## config.mk

```make
export PLATFORM = asap7
export DESIGN_NAME = csi_sequence_parser
export DESIGN_NICKNAME = d
export VERILOG_FILES = /design/src/rtl/csi_sequence_parser_pkg.sv /design/src/rtl/csi_sequence_parser_param_accum.sv /design/src/rtl/csi_sequence_parser.sv
export SDC_FILE = /design/constraint.sdc
export NUM_CORES = 1
export LEC_CHECK = 0
export ABC_AREA = 1
export BUFFER_PORTS_ARGS = -buffer_cell BUFx3_ASAP7_75t_R
export CAP_MARGIN = 20
export CORE_AREA = 1 1 14.7 14.9
export CORNER = TC
export CTS_CLUSTER_DIAMETER = 5
export DETAILED_ROUTE_END_ITERATION = 6
export DIE_AREA = 0 0 15.7 15.9
export SLEW_MARGIN = 20
export SYNTH_ARGS = -nofsm -noshare
export SYNTH_HDL_FRONTEND = slang
export SYNTH_SLANG_ARGS = --single-unit
```

## constraint.sdc

```tcl
# times in ps, capacitances in fF
create_clock -name clk -period 440 [get_ports clk]
set_input_delay 22 -clock clk [delete_from_list [all_inputs] [get_ports clk]]
set_output_delay 22 -clock clk [all_outputs]
set_load 5 [all_outputs]
```

## src/rtl/csi_sequence_parser_pkg.sv

```systemverilog
// DataType: shared types and constants for the CSI escape-sequence parser.
//   cmd_t          - decoded command type reported on commandType
//   state_t        - parser state encoding
//   ESC, CSI_INTRO - sequence introducer bytes
//   MAX_PARAMS     - number of numeric parameters that are kept
//   default_param  - applies the per-command defaulting rule to one parameter
package DataType;

  typedef enum logic [3:0] {
    CUP = 4'd0,
    CUU = 4'd1,
    CUD = 4'd2,
    CUF = 4'd3,
    CUB = 4'd4,
    ED  = 4'd5,
    EL  = 4'd6
  } cmd_t;

  typedef enum logic [1:0] {
    ST_IDLE = 2'd0,
    ST_ESC  = 2'd1,
    ST_CSI  = 2'd2
  } state_t;

  localparam logic [7:0] ESC       = 8'h1B;
  localparam logic [7:0] CSI_INTRO = 8'h5B;
  localparam logic [7:0] CAN       = 8'h18;
  localparam logic [7:0] SUB       = 8'h1A;
  localparam logic [7:0] SEMI      = 8'h3B;
  localparam int         MAX_PARAMS = 2;

  // Cursor moves treat a missing or zero count as 1; erase commands treat a
  // missing selector as 0 but keep an explicit 0.
  function automatic logic [7:0] default_param(cmd_t cmd, logic present,
                                               logic [7:0] value);
    if (cmd == ED || cmd == EL) begin
      return present ? value : 8'd0;
    end
    return (!present || value == 8'd0) ? 8'd1 : value;
  endfunction

endpackage

```

## src/rtl/csi_sequence_parser_param_accum.sv

```systemverilog
// csi_param_accum: decimal accumulator for one CSI numeric parameter.
//   clk, rst     - clock, async active-low reset
//   clear        - zero the value and drop the present flag
//   digit_strobe - fold digit (0..9) into the value: value*10 + digit
//   digit        - decimal digit
//   value        - accumulated value, saturating at 255
//   present      - at least one digit seen since the last clear
module csi_param_accum (
  input  logic       clk,
  input  logic       rst,
  input  logic       clear,
  input  logic       digit_strobe,
  input  logic [3:0] digit,
  output logic [7:0] value,
  output logic       present
);

  logic [7:0]  value_q, value_d;
  logic        present_q, present_d;
  logic [11:0] next_val;

  always_comb begin
    value_d   = value_q;
    present_d = present_q;
    // 255*10 + 9 = 2559 fits in 12 bits, so the saturation check is exact.
    next_val  = 12'(value_q) * 12'd10 + 12'(digit);
    if (clear) begin
      value_d   = 8'd0;
      present_d = 1'b0;
    end else if (digit_strobe) begin
      value_d   = (next_val > 12'd255) ? 8'hFF : next_val[7:0];
      present_d = 1'b1;
    end
  end

  always_ff @(posedge clk or negedge rst) begin
    if (!rst) begin
      value_q   <= 8'd0;
      present_q <= 1'b0;
    end else begin
      value_q   <= value_d;
      present_q <= present_d;
    end
  end

  assign value   = value_q;
  assign present = present_q;

endmodule

```

## src/rtl/csi_sequence_parser.sv

```systemverilog
// csi_sequence_parser: splits a byte stream into plain characters and
// decoded CSI cursor/erase commands.
//   clk, rst              - clock, async active-low reset
//   data_valid, data_in   - received byte strobe and value
//   commandReady          - one-cycle pulse, command valid on commandType/Pn1/Pn2
//   commandType, Pn1, Pn2 - decoded command and defaulted parameters
//   char_valid, char_out  - one-cycle pulse with a forwarded plain byte
//
// state   | meaning
// ST_IDLE | plain text; bytes forwarded, ESC starts a sequence
// ST_ESC  | ESC seen, waiting for '['
// ST_CSI  | inside CSI, collecting parameters until a final byte
module csi_sequence_parser
  import DataType::*;
(
  input  logic       clk,
  input  logic       rst,
  input  logic       data_valid,
  input  logic [7:0] data_in,
  output logic       commandReady,
  output cmd_t       commandType,
  output logic [7:0] Pn1,
  output logic [7:0] Pn2,
  output logic       char_valid,
  output logic [7:0] char_out
);

  localparam logic [1:0] IDX_MAX = 2'(MAX_PARAMS);

  state_t     state_q, state_d;
  logic [1:0] idx_q, idx_d;
  logic       ignore_q, ignore_d;
  logic       command_ready_q, command_ready_d;
  cmd_t       command_type_q, command_type_d;
  logic [7:0] pn1_q, pn1_d;
  logic [7:0] pn2_q, pn2_d;
  logic       char_valid_q, char_valid_d;
  logic [7:0] char_out_q, char_out_d;

  logic       acc_clear;
  logic       digit_hit;
  logic       final_ok;
  cmd_t       final_cmd;
  logic [7:0] p0_val, p1_val;
  logic       p0_present, p1_present;

  csi_param_accum u_param0 (
    .clk          (clk),
    .rst          (rst),
    .clear        (acc_clear),
    .digit_strobe (digit_hit && idx_q == 2'd0),
    .digit        (data_in[3:0]),
    .value        (p0_val),
    .present      (p0_present)
  );

  csi_param_accum u_param1 (
    .clk          (clk),
    .rst          (rst),
    .clear        (acc_clear),
    .digit_strobe (digit_hit && idx_q == 2'd1),
    .digit        (data_in[3:0]),
    .value        (p1_val),
    .present      (p1_present)
  );

  always_comb begin
    final_ok  = 1'b1;
    final_cmd = CUP;
    case (data_in)
      8'h48, 8'h66: final_cmd = CUP;
      8'h41:        final_cmd = CUU;
      8'h42:        final_cmd = CUD;
      8'h43:        final_cmd = CUF;
      8'h44:        final_cmd = CUB;
      8'h4A:        final_cmd = ED;
      8'h4B:        final_cmd = EL;
      default:      final_ok  = 1'b0;
    endcase
  end

  always_comb begin
    state_d         = state_q;
    idx_d           = idx_q;
    ignore_d        = ignore_q;
    command_ready_d = 1'b0;
    command_type_d  = command_type_q;
    pn1_d           = pn1_q;
    pn2_d           = pn2_q;
    char_valid_d    = 1'b0;
    char_out_d      = char_out_q;
    acc_clear       = 1'b0;
    digit_hit       = 1'b0;

    if (data_valid) begin
      case (state_q)
        ST_IDLE: begin
          if (data_in == ESC) begin
            state_d = ST_ESC;
          end else begin
            char_valid_d = 1'b1;
            char_out_d   = data_in;
          end
        end
        ST_ESC: begin
          if (data_in == CSI_INTRO) begin
            state_d   = ST_CSI;
            idx_d     = 2'd0;
            ignore_d  = 1'b0;
            acc_clear = 1'b1;
          end else if (data_in != ESC) begin
            state_d = ST_IDLE;
          end
        end
        ST_CSI: begin
          if (data_in == CAN || data_in == SUB) begin
            state_d = ST_IDLE;
          end else if (data_in == ESC) begin
            state_d = ST_ESC;
          end else if (data_in < 8'h20) begin
            state_d = ST_CSI;
          end else if (data_in[7]) begin
            state_d = ST_IDLE;
          end else if (data_in >= 8'h30 && data_in <= 8'h39) begin
            digit_hit = 1'b1;
          end else if (data_in == SEMI) begin
            if (idx_q < IDX_MAX) idx_d = idx_q + 2'd1;
          end else if (data_in >= 8'h40 && data_in <= 8'h7E) begin
            state_d = ST_IDLE;
            if (!ignore_q && final_ok) begin
              command_ready_d = 1'b1;
              command_type_d  = final_cmd;
              pn1_d           = default_param(final_cmd, p0_present, p0_val);
              pn2_d           = (final_cmd == CUP) ?
                                default_param(CUP, p1_present, p1_val) : 8'd0;
            end
          end else if (data_in != 8'h7F) begin
            // Intermediates, private markers and ':' make the sequence one
            // we do not act on; it still runs to its final byte.
            ignore_d = 1'b1;
          end
        end
        default: state_d = ST_IDLE;
      endcase
    end
  end

  always_ff @(posedge clk or negedge rst) begin
    if (!rst) begin
      state_q         <= ST_IDLE;
      idx_q           <= 2'd0;
      ignore_q        <= 1'b0;
      command_ready_q <= 1'b0;
      command_type_q  <= CUP;
      pn1_q           <= 8'd0;
      pn2_q           <= 8'd0;
      char_valid_q    <= 1'b0;
      char_out_q      <= 8'd0;
    end else begin
      state_q         <= state_d;
      idx_q           <= idx_d;
      ignore_q        <= ignore_d;
      command_ready_q <= command_ready_d;
      command_type_q  <= command_type_d;
      pn1_q           <= pn1_d;
      pn2_q           <= pn2_d;
      char_valid_q    <= char_valid_d;
      char_out_q      <= char_out_d;
    end
  end

  assign commandReady = command_ready_q;
  assign commandType  = command_type_q;
  assign Pn1          = pn1_q;
  assign Pn2          = pn2_q;
  assign char_valid   = char_valid_q;
  assign char_out     = char_out_q;

endmodule

```

Word level (Yosys, flattened, before mapping)

Index checks and enable logic that the tools add are counted.

Register bits: 53
Input port bits: 11

$mul: 2
Reduce and logical (&&, ||, !) cells: 26
Add/sub/neg operators: 3
Equality and inequality tests: 36
$lt $le $gt $ge: 8
Bitwise logic cells: 6
Muxes and demuxes: 82

Operators with widths:

| kind                 | count |
|---|---|
| $mux 8               | 12 |
| $eq 8x7->1 const B   | 9 |
| $mux 1               | 48 |
| $mux 2               | 18 |
| $add 12x4->12        | 2 |
| $eq 8x5->1 const B   | 3 |
| $gt 12x8->1 const B  | 2 |
| $ne 2x2->1 const B   | 12 |
| $mul 8x3->11 const B | 2 |
| $reduce_and 10->1    | 2 |
| $ne 6x6->1 const B   | 3 |
| $pmux 3 s6           | 1 |
| $logic_not 8->1      | 2 |
| $reduce_and 11->1    | 1 |
| $eq 4x3->1 const B   | 2 |
| $eq 8x6->1 const B   | 1 |
| $ge 8x6->1 const B   | 1 |
| $ge 8x7->1 const B   | 1 |
| $le 8x6->1 const B   | 1 |
| $le 8x7->1 const B   | 1 |
| $lt 8x6->1 const B   | 1 |
| $ne 8x5->1 const B   | 1 |
| $ne 8x7->1 const B   | 1 |
| $reduce_or 8->1      | 1 |
| 17 further kinds     | 35 |

Depth between registers and ports, before layout

Gate-level depths: netlist of the first run.

Word-level depth: 16
Depth in mapped cells: 14
Mapped depth without buffers: 13

Modules after synthesis

Synthesis of the first run repeated with hierarchy kept, for this count alone.

Cell total of the unflattened synthesis: 561
Area, all modules: 71.544 um^2

Modules (own cells, without submodules):

| module              | instances | cells each | area each (um^2) | seq. area each (um^2) |
|---|---|---|---|---|
| csi_sequence_parser | 1         | 313        | 40.168           | 12.889 |
| csi_param_accum     | 2         | 124        | 15.688           | 3.412 |

Least setup slack after synthesis of the first run

OpenSTA, ideal clock, no wires.

Path kind: flip-flop to flip-flop
Start: reg u_param1.value_q[2], in the netlist u_param1.value[2]
End: reg u_param1.value_q[0], in the netlist u_param1.value[0]
Buffers on the path: 0
Required time: 417.5 ps
Period minus slack after synthesis: 416.2 ps
Path slack: 23.8 ps
Arrival: 393.6 ps
Stages on the path, launching flop included: 14
Cells stage by stage: DFFASRHQNx1 INVx1 NAND2x1 INVx1 FAx1 INVx1 NAND2x1 OAI21x1 XOR2x2 NAND2x1 AND2x2 OAI21x1 OAI21x1 NAND2x1

Longest elaborated chain between the ends: 6

Ends and longest elaborated chain:

| element                | RTL line                              | text |
|---|---|---|
| from (decl)            | csi_sequence_parser_param_accum.sv:18 | `logic [7:0] value_q, value_d;` |
| from (signal assigned) | csi_sequence_parser_param_accum.sv:41 | `value_q <= value_d;` |
| $mul 8x3->11           | csi_sequence_parser_param_accum.sv:26 | `next_val = 12'(value_q) * 12'd10 + 12'(digit);` |
| $add 12x4->12          | csi_sequence_parser_param_accum.sv:26 |  |
| $gt 12x8->1            | csi_sequence_parser_param_accum.sv:31 | `value_d = (next_val > 12'd255) ? 8'hFF : next_val[7:0];` |
| $mux 8                 | csi_sequence_parser_param_accum.sv:31 |  |
| $mux 8                 | csi_sequence_parser_param_accum.sv:30 | `end else if (digit_strobe) begin` |
| $mux 8                 | csi_sequence_parser_param_accum.sv:27 | `if (clear) begin` |

Every way passes these cells. The select of a mux whose other input is x is not followed.
A chain may end at the register's enable or synchronous reset.

Worst setup path after layout of the first run

Start: reg u_param1.value_q[3], in the netlist u_param1.value[3]
End: reg u_param1.value_q[0], in the netlist u_param1.value[0]

Same word-level chain as after synthesis.

==> results by group, run 1 <==
Finish
  – Antenna Cells: 0
  – Filler Cell Count: 976
  – Commonest non-fill, non-tap cell in the layout: INVx1
  – Most frequent cells in the layout: INVx1 (90), NAND2x1 (79), NOR2x1 (53), DFFASRHQNx1 (52), TIEHIx1 (52)
  – Syn-to-layout area delta: 13.23%
  – Final non-filler cell total: slightly above 700
  – Final nets: around 640
  – Share of cells above drive strength 1: 23.10%
  – Util after Layout: between 30 and 40%
  – Register area: 19.71 um^2
  – Multi-input logic area: 37.21 um^2

Timing
  – Relative slew slack: 50.87%
  – # setup viols final: 0
  – Clock skew: 4.044 ps
  – Final hold slack: 0.7654 ps
  – Period utilization: a little over nine tenths
  – Max Freq: roughly 2.4 GHz
  – Crit path time final: 417.7 ps
  – Worst-margin pin slew: 157.2 ps
  – Max Slew Vio Count: 0
  – Final Hold Viols: 0
  – Setup_tns: 0 ps
  – RSZ-0062 raised after global routing: false

Flow run
  – # Max-Cap Violations: 0

Floorplan
  – Site Rows: 51
  – Core area: 188.1 um^2
  – Die Area: 249.6 um^2
  – # IOs: 41
  – Die height: between 15 and 20 um
  – Chip width: 15.70 um
  – Initial Util: about 34%

Worst setup path
  – Max incr delay on CP: 91 ps
  – Worst-path cell chain: INVx1 > FAx1 > BUFx3 > XNOR2x2 > NOR3x1 > NAND2x1 > NOR3x1 > OAI21x1 > OAI21x1 > NAND2x1
  – Slowest cell on crit path: DFFASRHQNx1
  – Worst Setup End Kind: register
  – CP required: 484 ps
  – CP max FO: 8
  – Setup Crit Path Kind: reg -> reg
  – WP data arrival: between 400 and 500 ps
  – Crit start category: register

Route
  – M3 WL: approximately 570 um
  – Drt first pass iters: 4
  – Routed length on M4: 65 um
  – DR iter-0 viols: 75
  – DR vias/cell: a little under 6
  – Final wirelength: 1129 um
  – Routed len/inst: 1.566 um
  – Routed Antenna Nets: 0
  – Wl on M2: roughly 460 um
  – Via count: around 4300
  – Drc violations: 0

Logic synthesis
  – Post-Syn Area: between 60 and 70 um^2
  – Distinct cells, synth: 40
  – Primary FF master, synth: DFFASRHQNx1
  – Register area share after synthesis: 30.78%
  – Avg Inst Size Synth: 0.1227 um^2
  – Register bit total from synthesis: 52
  – Synth area leaders: DFFASRHQNx1 (31%), NAND2x1 (11%), OAI21x1 (8.6%), NOR2x1 (7.2%), INVx1 (6.1%)
  – Synth warnings: 1
  – Top-area cell type share of the netlist area: 30.78%
  – Synth area leader: DFFASRHQNx1
  – Share of flip-flops with an asynchronous set or reset: 100.0%
  – Syn Inst Count: 522

Clock tree
  – CTS tree: built
  – CTS Buf Count: 5
  – Clk Latency, worst-skew pair: approximately 61 ps
  – CTS Root Cell: BUFx4
  – # resized after CTS: 0
  – Num Clock Sinks: between 50 and 60
  – H-tree Lvls: 2
  – Clock Pin Slew Worst Setup and Hold Paths: 30 ps
  – Clk buf depth: 2

Placed design
  – Placer Congestion: 0.5682
  – Hpwl dp: 902.1 um
  – PortBufs: 39
  – Cells after DPL: about 700

Pwr
  – Sequential share of power: between 40% and 50%
  – Tot Pwr: 0.3175 mW
  – PD cells: between 4000 and 5000 nW/um^2
  – Pleak: 61.80 nW
  – Worst IR drop on VDD: about 0.0017 V
  – Net load switching power: 0.1225 mW
  – Clk pwr share: 25.1%
  – Comb power frac: between 30% and 40%
  – Sw frac: 38.59%
  – P_int: 0.1949 mW

Outcome
  – Status: finished, final reports clean

Global route
  – Global-route wire length before repair: 1891 um
  – Grt ovf: 0
  – Vias in the first global route: ~4200
  – Largest net degree at the start of global routing: 43
  – GRT Overall Usage: 5.722%

Worst hold path
  – Type of the tightest min-delay check: in -> async
-- cell type report --
class / count / area share (%)
clock buffers: 6 / 0.9451
clock inverters: 2 / 0.2413
inverters: 97 / 6.012
multi-input cells: 350 / 51.32
flip-flops and latches: 52 / 27.19
well taps: 102 / 4.102
tie cells: 53 / 3.197
repair buffers: 59 / 6.998
-- metrics by stage --
| stage | instance area, um^2 | setup slack, ps |
|---|---|---|
| global placement | 70.83 | 10.96 |
| CTS | 72.35 | 0.2301 |
| global route | 72.51 | 6.951 |
| detailed placement | 70.83 | 1.665 |
| floorplan | 66.27 | 23.83 |
| finish | 72.51 | 22.28 |
-- what timing repair did --
action | CTS | global route
hold buffers | 9 | 1
endpoints found under the hold margin | 59 | 1
setup endpoints to repair | 0 | 8
setup buffers | 0 | 1
-- power by group through the flow --
stage	clock, mW	sequential [mW]	combinational, mW
detailed placement	0	0.134	0.106
floorplan	0	0.133	0.0796
finish	0.0797	0.130	0.108
global placement	0	0.134	0.105
CTS	0.0813	0.130	0.108
global route	0.0853	0.131	0.113
-- cells by family after synthesis --
family / Yosys count / share of synthesized area, %
adder cells (fa/ha/maj): 7 / 2.231
other: 2 / 0.1366
flip-flops: 52 / 30.78
buffers and inverters: 118 / 10.97
XOR/XNOR: 29 / 7.423
AO/OA/AOI/OAI: 104 / 17.92
AND/OR/NAND/NOR: 210 / 30.53
-- state kept, by name, indices dropped and copies added, names as in the netlist, 2 cells and up --
signal and cells:
Pn1 8, u_param1.value 8, u_param0.value 8, Pn2 8
char_out 8, state_q 2, commandType 3, idx_q 2
-- cells in the mapped netlist (all sizes together) (3+ instances only) --
library cell	number
INV	97
NAND2	82
NOR2	59
DFFASRHQN	52
OAI21	47
AND3	27
AND2	22
AO21	21
BUF	21
XOR2	20
AOI21	18
OA21	11
XNOR2	9
FA	7
NAND3	5
OR4	4
OR3	3
-- routing by layer --
metal / share of wire, % / global-route usage, %
M2: 41 / 12.81
M3: 51 / 12.09
M4: 5.8 / 1.616
M5: 2.5 / 1.150
M6: 0 / 0
M7: 0 / 0
-- worst paths after layout --
kind                              startpoint                end  slack (ps)  cells after the start
setup / recovery           u_param1.value[3]  u_param1.value[0]          22                     10
hold / removal                           rst        char_out[2]         0.8                      3
setup reg to reg           u_param1.value[3]  u_param1.value[0]          22                     10
hold reg to reg                       Pn1[1]             Pn1[1]          55                      1
max in group asynchronous                rst   u_param1.present         359                      4
min in group clk                  data_in[1]        char_out[1]           3                      3
-- critical path, delay by kind of cell (launching register included) --
kind                       cells  cell delay, ps
adders and majority gates      1              61
AOI/OAI and AO/OA              2              66
DFF                            1              91
buffers and inverters          2              65
and+or+nand+nor                4              85
xor gates and xnor gates       1              31
(Power assumes the default switching activity.)
==> run 2, diff against run 1 <==
--- a/config.mk
+++ b/config.mk
@@ -7,12 +7,14 @@
 export LEC_CHECK = 0
 export ABC_AREA = 1
 export BUFFER_PORTS_ARGS = -buffer_cell BUFx3_ASAP7_75t_R
-export CAP_MARGIN = 20
+export CELL_PAD_IN_SITES_DETAIL_PLACEMENT = 1
+export CELL_PAD_IN_SITES_GLOBAL_PLACEMENT = 1
 export CORE_AREA = 1 1 14.7 14.9
 export CORNER = TC
 export CTS_CLUSTER_DIAMETER = 5
 export DETAILED_ROUTE_END_ITERATION = 6
 export DIE_AREA = 0 0 15.7 15.9
+export PLACE_DENSITY_LB_ADDON = 0.1
 export SLEW_MARGIN = 20
 export SYNTH_ARGS = -nofsm -noshare
 export SYNTH_HDL_FRONTEND = slang
==> run 2 against run 1 <==
Critical path depth stayed put. Sequential power is essentially flat. Setup slack improved by 2.3 ps. Largest power group unchanged. Register-to-register slack improved by 2 ps. Combinational power is essentially flat. Via count up 0.47%. Die area stayed put. Global-route usage increased by 0.88 points. First-iteration DRC count is 36% lower. Largest cell class unchanged.
==> results by group, run 2 (same netlist as run 1, synthesis figures left out) <==
Pwr
  – Worst IR drop on VDD: 0.001786 V (+3.6%)
  – Net load switching power: 0.1289 mW (+5.2%)
  – Pleak: 62.04 nW (+0.39%)
  – Tot Pwr: 0.3187 mW (+0.38%)
  – Sw frac: 40.43% (+1.8 points)
  – Sequential share of power: 40.8% (-0.2 points)
  – Comb power frac: 33.9% (about the same)
  – Clk pwr share: 25.3% (+0.2 points)
  – P_int: 0.1898 mW (-2.6%)
  – PD cells: 4374 nW/um^2 (-0.10%)

Timing
  – Relative slew slack: 45.16% (-5.7 points)
  – RSZ-0062 raised after global routing: false
  – Max Freq: 2.407 GHz (+0.54%)
  – Worst-margin pin slew: 175.5 ps (+18.28 ps)
  – Crit path time final: 415.5 ps (-2.261 ps)
  – Max Slew Vio Count: 0 (unchanged)
  – Clock skew: 4.487 ps (+0.4433 ps)
  – Setup_tns: 0 ps (unchanged)
  – Setup WS post-layout: 24.54 ps (+2.261 ps)
  – # setup viols final: 0 (unchanged)
  – Period utilization: 94.42% (-0.51 points)
  – Final Hold Viols: 0 (unchanged)

Placed design
  – Post-Place Worst Slack: -1.732 ps (-3.397 ps)
  – Placer Congestion: 0.5437 (-4.3%)
  – Placed inst area: 70.83 um^2 (unchanged)
  – Hpwl dp: 1007 um (+12%)
  – Cells after DPL: 702 (unchanged)
  – PortBufs: 39 (unchanged)

Route
  – Wl on M2: 550 um (+20%)
  – Drt first pass iters: 3 (-1)
  – Via count: 4315 (+0.47%)
  – M3 WL: 652 um (+14%)
  – Routed Antenna Nets: 0 (unchanged)
  – DR vias/cell: 5.968 (+0.19%)
  – Routed length on M4: 45 um (-31%)
  – Final wirelength: 1282 um (+14%)
  – Drc violations: 0 (unchanged)
  – Routed len/inst: 1.773 um (+13%)
  – DR iter-0 viols: 48 (-36%)

Worst setup path
  – Slowest cell on crit path: DFFASRHQNx1
  – Worst Setup End Kind: register
  – WP data arrival: 460 ps (-2 ps)
  – CP Buf/Inv Count: 2 (unchanged)
  – Max incr delay on CP: 91 ps (about the same)
  – Crit start category: register
  – Worst-path cell chain: INVx1 > FAx1 > BUFx3 > XNOR2x2 > NOR3x1 > NAND2x1 > NOR3x1 > OAI21x1 > OAI21x1 > NAND2x1
  – CP required: 485 ps (about the same)
  – Crit-path leading delay family: flip-flops
  – Setup Crit Path Kind: reg -> reg
  – CP max FO: 8 (unchanged)

Global route
  – GRT Overall Usage: 6.599% (+0.88 points)
  – Vias in the first global route: 4352 (+4.0%)
  – Global-route wire length before repair: 2124 um (+12%)
  – Largest net degree at the start of global routing: 51 (+19%)
  – Grt ovf: 0 (unchanged)

Worst hold path
  – Type of the tightest min-delay check: in -> reg

Clock tree
  – CTS Buf Count: 5 (unchanged)
  – Clock Pin Slew Worst Setup and Hold Paths: 33 ps (+2 ps)
  – # resized after CTS: 0 (unchanged)
  – Clk Latency, worst-skew pair: 62 ps (about the same)
  – CTS Root Cell: BUFx4
  – Num Clock Sinks: 52 (unchanged)
  – H-tree Lvls: 2 (unchanged)
  – CTS tree: built
  – Clk buf depth: 2 (unchanged)

Finish
  – Antenna Cells: 0 (unchanged)
  – Final non-filler cell total: 723 (+0.28%)
  – Most frequent cells in the layout: INVx1 (90), NAND2x1 (79), NOR2x1 (53), DFFASRHQNx1 (52), TIEHIx1 (52)
  – Post-route design area: 72.86 um^2 (+0.48%)
  – Final nets: 638 (+0.31%)
  – Commonest non-fill, non-tap cell in the layout: INVx1
  – Syn-to-layout area delta: 13.78%
  – Share of cells above drive strength 1: 23.35% (+0.25 points)

Floorplan
  – Core area: 188.1 um^2 (unchanged)
  – Die height: 15.90 um (unchanged)
  – Chip width: 15.70 um (unchanged)
  – Initial Util: 34.04% (unchanged)
  – Site Rows: 51 (unchanged)
  – Die Area: 249.6 um^2 (unchanged)
  – # IOs: 41 (unchanged)

Outcome
  – Status: finished, final reports clean

Flow run
  – # Max-Cap Violations: 0 (unchanged)
[run 2: layout make-up]
class	instances	area, um^2
clock buffer	5	0.5103
clock inverter	3	0.5395
fill	1200	115.3
inverter	97	4.359
multi-input combinational	350	37.21
sequential	52	19.71
tap	102	2.974
tie	53	2.318
timing repair buffer	61	5.234
[run 2: worst paths after layout]
| kind | to | slack, ps | from | cells after the start |
|---|---|---|---|---|
| worst max-delay path | u_param1.value[2] | 25 | u_param1.value[3] | 10 |
| worst min register to register | Pn1[1] | 55 | Pn1[1] | 1 |
| worst min-delay path | char_out[3] | 4 | data_in[3] | 3 |
| worst max register to register | u_param1.value[2] | 25 | u_param1.value[3] | 10 |
| min in group asynchronous | u_param0.value[5] | 5 | rst | 3 |
| max in group asynchronous | u_param0.value[7] | 359 | rst | 4 |
[run 2: layer usage]
metal	global-route usage, %	vias to the layer above	part of all wire, %
M5	1.450	0	2.6
M3	13.71	97	51
M2	15.38	2454	43
M4	1.378	33	3.5
M1	-	1731	-
M7	0	-	0
M6	0	0	0
[run 2: worst min-delay path: stages]
cell and delay (ps):
BUFx3 24, AND3x1 21, AO21x1 18
[run 2: metrics by stage]
| step | hold slack, ps | util (%) |
|---|---|---|
| global route | 2.652 | 38.73 |
| finish | 4.495 | 38.73 |
| floorplan | 0.8373 | - |
| CTS | 3.018 | 38.73 |
| global placement | 49.65 | 37.65 |
| detailed placement | 54.34 | 37.65 |
[run 2: repair_timing]
action	in CTS	in global routing
setup endpoints to repair	6	0
hold endpoints to repair	61	0
setup buffers	2	0
hold buffers	11	0
[run 2: power groups by stage]
stage | clock network, mW | logic [mW] | registers, mW
after detailed placement | 0 | 0.107 | 0.134
final | 0.0805 | 0.108 | 0.130
after global routing | 0.0877 | 0.114 | 0.131
after floorplan | 0 | 0.0796 | 0.133
after global placement | 0 | 0.106 | 0.134
after CTS | 0.0827 | 0.109 | 0.130
